File: config.mk
export PLATFORM = asap7
export DESIGN_NAME = branch_train_queue
export DESIGN_NICKNAME = d
export VERILOG_FILES = /design/src/rtl/branch_train_queue_pkg.sv /design/src/rtl/branch_train_queue_storage.sv /design/src/rtl/branch_train_queue.sv
export SDC_FILE = /design/constraint.sdc
export NUM_CORES = 2
export LEC_CHECK = 0
export ABC_AREA = 1
export BUFFER_PORTS_ARGS = -buffer_cell BUFx3_ASAP7_75t_R
export CORE_UTILIZATION = 50
export CORNER = TC
export DETAILED_ROUTE_END_ITERATION = 10
export HOLD_SLACK_MARGIN = 8.0
export PLACE_DENSITY = 0.65
export SLEW_MARGIN = 15
export SYNTH_ARGS = -nofsm -noshare
export SYNTH_HDL_FRONTEND = slang
export SYNTH_HIERARCHICAL = 1
export SYNTH_MINIMUM_KEEP_SIZE = 0
export SYNTH_SLANG_ARGS = --single-unit
File: constraint.sdc
# times in ps, capacitances in fF
create_clock -name clk -period 630 [get_ports clk]
set_clock_uncertainty 15 [all_clocks]
set_input_delay 0 -clock clk [delete_from_list [all_inputs] [get_ports clk]]
set_output_delay 0 -clock clk [all_outputs]
set_load 3 [all_outputs]
File: src/rtl/branch_train_queue_pkg.sv
// Shared defaults and record layout for the branch training queue.
// A record is packed as {isbranch, taken, pc, target}, target in the low bits.
package branch_train_queue_pkg;

  localparam int DEF_DEPTH = 16;
  localparam int DEF_AW    = 32;

  function automatic int rec_w(input int aw);
    return 2 + 2 * aw;
  endfunction

  function automatic int off_target(input int aw);
    return 0 * aw;
  endfunction

  function automatic int off_pc(input int aw);
    return aw;
  endfunction

  function automatic int off_taken(input int aw);
    return 2 * aw;
  endfunction

  function automatic int off_isbranch(input int aw);
    return 2 * aw + 1;
  endfunction

endpackage

File: src/rtl/branch_train_queue_storage.sv
// DEPTH x W register file with two write ports and two combinational read ports.
// Port 1 is applied after port 0, so it wins if both hit the same address.
module btq_storage #(
  parameter int DEPTH = 16,
  parameter int W     = 66
) (
  input  logic                     clk,
  input  logic                     we0,
  input  logic [$clog2(DEPTH)-1:0] waddr0,
  input  logic [W-1:0]             wdata0,
  input  logic                     we1,
  input  logic [$clog2(DEPTH)-1:0] waddr1,
  input  logic [W-1:0]             wdata1,
  input  logic [$clog2(DEPTH)-1:0] raddr0,
  input  logic [$clog2(DEPTH)-1:0] raddr1,
  output logic [W-1:0]             rdata0,
  output logic [W-1:0]             rdata1
);

  logic [W-1:0] mem [DEPTH];

  // NOTE: the array is deliberately not reset; occupancy lives in the pointers,
  // so stale contents are never observed and the array stays plain flops/RAM.
  always_ff @(posedge clk) begin
    if (we0) mem[waddr0] <= wdata0;
    if (we1) mem[waddr1] <= wdata1;
  end

  assign rdata0 = mem[raddr0];
  assign rdata1 = mem[raddr1];

endmodule

File: src/rtl/branch_train_queue.sv
// Dual-in / dual-out in-order queue between retire and the gshare training ports.
// Pointers, occupancy and the registered training outputs live here.
module branch_train_queue
  import branch_train_queue_pkg::*;
#(
  parameter int DEPTH = DEF_DEPTH,
  parameter int AW    = DEF_AW
) (
  input  logic                       clk,
  input  logic                       rst,
  input  logic                       in_valid0,
  input  logic                       in_valid1,
  input  logic                       in_isbranch0,
  input  logic                       in_isbranch1,
  input  logic                       in_taken0,
  input  logic                       in_taken1,
  input  logic [AW-1:0]              in_pc0,
  input  logic [AW-1:0]              in_pc1,
  input  logic [AW-1:0]              in_target0,
  input  logic [AW-1:0]              in_target1,
  output logic                       in_ready,
  input  logic                       drain_en,
  output logic                       train_valid0,
  output logic                       train_valid1,
  output logic                       isbranch0,
  output logic                       isbranch1,
  output logic                       taken0,
  output logic                       taken1,
  output logic [AW-1:0]              address_branch0,
  output logic [AW-1:0]              address_branch1,
  output logic [AW-1:0]              address_result0,
  output logic [AW-1:0]              address_result1,
  output logic [$clog2(DEPTH):0]     count,
  output logic                       err_overflow
);

  localparam int PW  = $clog2(DEPTH);
  localparam int CW  = PW + 1;
  localparam int RW  = rec_w(AW);
  localparam int OTG = off_target(AW);
  localparam int OPC = off_pc(AW);
  localparam int OTK = off_taken(AW);
  localparam int OIB = off_isbranch(AW);

  logic [PW-1:0] wr_ptr, rd_ptr;
  logic [CW-1:0] count_q;
  logic [1:0]    n_in, n_out;
  logic [RW-1:0] rec0, rec1, rdata0, rdata1;
  logic [PW-1:0] waddr1;

  assign count    = count_q;
  assign in_ready = count_q <= CW'(DEPTH - 2);
  assign n_in     = in_ready ? ({1'b0, in_valid0} + {1'b0, in_valid1}) : 2'd0;

  always_comb begin
    n_out = 2'd0;
    if (drain_en) n_out = (count_q >= CW'(2)) ? 2'd2 : count_q[1:0];
  end

  assign rec0   = {in_isbranch0, in_taken0, in_pc0, in_target0};
  assign rec1   = {in_isbranch1, in_taken1, in_pc1, in_target1};
  // A lone slot-1 record takes the slot-0 position so the queue stays dense.
  assign waddr1 = in_valid0 ? wr_ptr + PW'(1) : wr_ptr;

  btq_storage #(.DEPTH(DEPTH), .W(RW)) u_storage (
    .clk    (clk),
    .we0    (in_ready & in_valid0),
    .waddr0 (wr_ptr),
    .wdata0 (rec0),
    .we1    (in_ready & in_valid1),
    .waddr1 (waddr1),
    .wdata1 (rec1),
    .raddr0 (rd_ptr),
    .raddr1 (rd_ptr + PW'(1)),
    .rdata0 (rdata0),
    .rdata1 (rdata1)
  );

  // NOTE: all state here is sequential, so only non-blocking assignments are
  // used; every register reads pre-edge values of the others.
  always_ff @(posedge clk) begin
    if (rst) begin
      wr_ptr          <= '0;
      rd_ptr          <= '0;
      count_q         <= '0;
      err_overflow    <= 1'b0;
      train_valid0    <= 1'b0;
      train_valid1    <= 1'b0;
      isbranch0       <= 1'b0;
      isbranch1       <= 1'b0;
      taken0          <= 1'b0;
      taken1          <= 1'b0;
      address_branch0 <= '0;
      address_branch1 <= '0;
      address_result0 <= '0;
      address_result1 <= '0;
    end else begin
      wr_ptr       <= wr_ptr + PW'(n_in);
      rd_ptr       <= rd_ptr + PW'(n_out);
      count_q      <= count_q + CW'(n_in) - CW'(n_out);
      train_valid0 <= n_out != 2'd0;
      train_valid1 <= n_out == 2'd2;
      if (!in_ready && (in_valid0 || in_valid1)) err_overflow <= 1'b1;
      if (n_out != 2'd0) begin
        isbranch0       <= rdata0[OIB];
        taken0          <= rdata0[OTK];
        address_branch0 <= rdata0[OPC +: AW];
        address_result0 <= rdata0[OTG +: AW];
      end
      if (n_out == 2'd2) begin
        isbranch1       <= rdata1[OIB];
        taken1          <= rdata1[OTK];
        address_branch1 <= rdata1[OPC +: AW];
        address_result1 <= rdata1[OTG +: AW];
      end
    end
  end

endmodule

==> impl_metrics.tcl <==
set metrics [dict create \
    io_pins 278 \
    cts_tree "done" \
    ant_nets 0 \
    min-delay-start "in_target1[19]" \
    grt_max_degree 97 \
    cp.required_ps 709 \
    arrival_ps 674 \
    syn_area_sq_mm 0.00145 \
    placed_cells 12200 \
    worst_slew_pin_slew_ps 428 \
    reg2reg_slack_ps 35 \
    setup-tns-final_ps 0 \
    ys_types 33 \
    fin_util 0.545 \
    finalNetCount 13200 \
    drt-pass1-iter-count 6 \
    drv_cap 0 \
    whs_endpoint "u_storage/mem[4][19]" \
    power_mw 13.9 \
    synth_top_area_frac 0.242 \
    dieArea_sq_mm 0.00312 \
    violations "max-slew violations" \
    synthSimpleGateAreaFrac 0.297 \
    ys_seq_elements 1204 \
    numCtsBuffers 77 \
    syn_avg_cell_area_sq_um 0.118 \
    dp.final_hpwl_um 29400 \
    min_period_ps 595 \
    drt_iter0_markers 1914 \
    routed_wl_um 47900 \
    async_flop_share 0 \
    cp_max_fo 31 \
    numClockSinks 1204 \
    synth.most_common_cell "AOI21x1" \
    dieWidth_um 55.9 \
    synth_comb_area_leader "compound AO/OA/AOI/OAI gates" \
    synthCells 12300 \
    grt_pass1_wl_um 67900 \
    grt_pass1_vias 107000 \
    area_delta_synth_final_pct 8.55 \
    r2r-start "count[2]" \
    synth_xor_area_frac 0.00133 \
    route.m4.wl_um 6610 \
    leakagePower_nw 1490 \
    routabilityCongestion 0.604 \
    critPathCaptureType "flop" \
    clk_latency_ps 109 \
    grt-ovfl-total 0 \
    n_antenna_cell 0 \
    root_buffer "BUFx16f" \
    clk_path_buf_depth 3 \
    fin_hold_ws_ps 25.8 \
    r2r_cells 11 \
    synth_compound_gate_area_share 0.348 \
    h-tree-depth 3 \
    vias_per_cell 8.66 \
    vdd_ir_drop_max_uv 6560 \
    powerDensity_mw_per_mm2 8810 \
    m3WireLength_um 24000 \
    finalCritPeriodShare 0.944 \
    final_cells 13700 \
    slew_headroom -0.337 \
    critical_path_class "reg2reg" \
    slew_violations 86 \
    hp-class "in2reg" \
    wirelength_m2_um 15600 \
    rsz0062_at_grt "false" \
    synthAdderAreaFrac 0.000562 \
    synthTopCellsByCount "AOI21x1, NOR2x1, OAI21x1, INVx1, NAND2x1" \
    start_util 0.502 \
    worstReg2RegEnd "u_storage/mem[15][12]" \
    route.vias.total 118000 \
    synth_flop_cell "DFFHQNx1" \
    rows 199 \
    drive_above_1_share 0.195 \
    grt_usage 0.178 \
    drc 0 \
    ys_seq_area_frac 0.242 \
    ys_warn_count 33 \
    fillCellCount 15400 \
    die_y_um 55.9 \
    io_buffers 277 \
    coreArea_sq_mm 0.00289 \
    status "complete, but fails checks" \
    fmax_mhz 1680 \
    postCtsSetupRepairBufs 0 \
    syn_nets 12400 \
    hold_path_depth 9 \
    wl_per_cell_um 3.51 \
    synth_area_leader_cell "DFFHQNx1" \
    clk_pin_slew_ps 17 \
    netlist_top_cells_area "DFFHQNx1, AOI21x1, OAI21x1" \
    start_kind "flop" \
    setup_viol 0 \
    finalHoldViolCount 0 \
]
[where the power goes]
part           switching, mW  internal [mW]  total (mW)
clock network          0.944           1.45        2.39
registers              0.693           3.57        4.26
logic                   4.40           2.83        7.24
[logic make-up after synthesis]
kind of cell | count (synthesis)
xor+xnor | 12
flops | 1204
compound gates | 4427
buf+inv | 2617
simple gates | 4025
fa+ha+maj | 4
[state kept, by name (all words and copies together) (netlist names), 4 cells and up]
register and count:
address_branch0 32, u_storage/mem 1056, address_result0 32, count 5
address_result1 32, address_branch1 32, wr_ptr 4, rd_ptr 4
[per-layer routing]
layer,track usage,part of all wire
M7,0.00191,0.0014
M2,0.398,0.33
M6,0.000429,0.00048
M5,0.0378,0.035
M4,0.0460,0.14
M3,0.379,0.50
[area by class of cell]
type | instances | area [sq um] | area share
clock buffer | 117 | 40.4 | 0.0256
clock inverter | 22 | 2.87 | 0.00182
inverter | 1317 | 58.7 | 0.0372
multi-input combinational | 8468 | 939 | 0.596
sequential | 1204 | 351 | 0.223
tap | 599 | 17.5 | 0.0111
timing repair buffer | 1944 | 167 | 0.106
[timing repair]
action,in CTS,in global routing
hold buffers,1288,0
endpoints found under the hold margin,1127,0
resized for setup,0,0
[stage by stage]
stage               worst slack, ps  area (sq um)
CTS                            74.2          1570
global route                   26.8          1580
global placement                107          1440
detailed placement              108          1440
floorplan                       226          1450
finish                         35.0          1580
[worst max path at each step]
stage	slack, ps	cells past startpoint	startpoint	to
3_5_place_dp	108	9	count[2]	u_storage/mem[11][15]
3_3_place_gp	107	12	wr_ptr[0]	u_storage/mem[6][33]
4_1_cts	74	12	count[2]	u_storage/mem[1][41]
2_1_floorplan	226	13	wr_ptr[0]	u_storage/mem[14][31]
5_1_grt	27	14	wr_ptr[0]	u_storage/mem[6][27]
6_report	35	11	count[2]	u_storage/mem[15][12]
[worst max-delay path, cell delays in order, from the launching register on]
cell and delay (ps):
DFFHQNx1 77, NOR2x1 24, AOI21x1 46, AND2x2 46, AND3x1 92, NAND2x1 35, BUFx10 45, BUFx6f 34
OA21x2 46, BUFx2 20, OAI21x1 11, BUFx2 21
[layout by cell type, fill, tap and decap left out, drive strengths merged, types with 17 or more instances in the layout]
master,netlist,final
AND2,36,36
AND3,20,20
AO21,268,268
AOI21,2235,2235
BUF,1300,2061
DFFHQN,1204,1204
INV,1317,1336
NAND2,1225,1225
NAND3,1056,1056
NOR2,1659,1659
NOR3,17,17
OA21,244,244
OA211,132,132
OAI21,1548,1548
No activity file was read; power rests on OpenSTA's default activity.
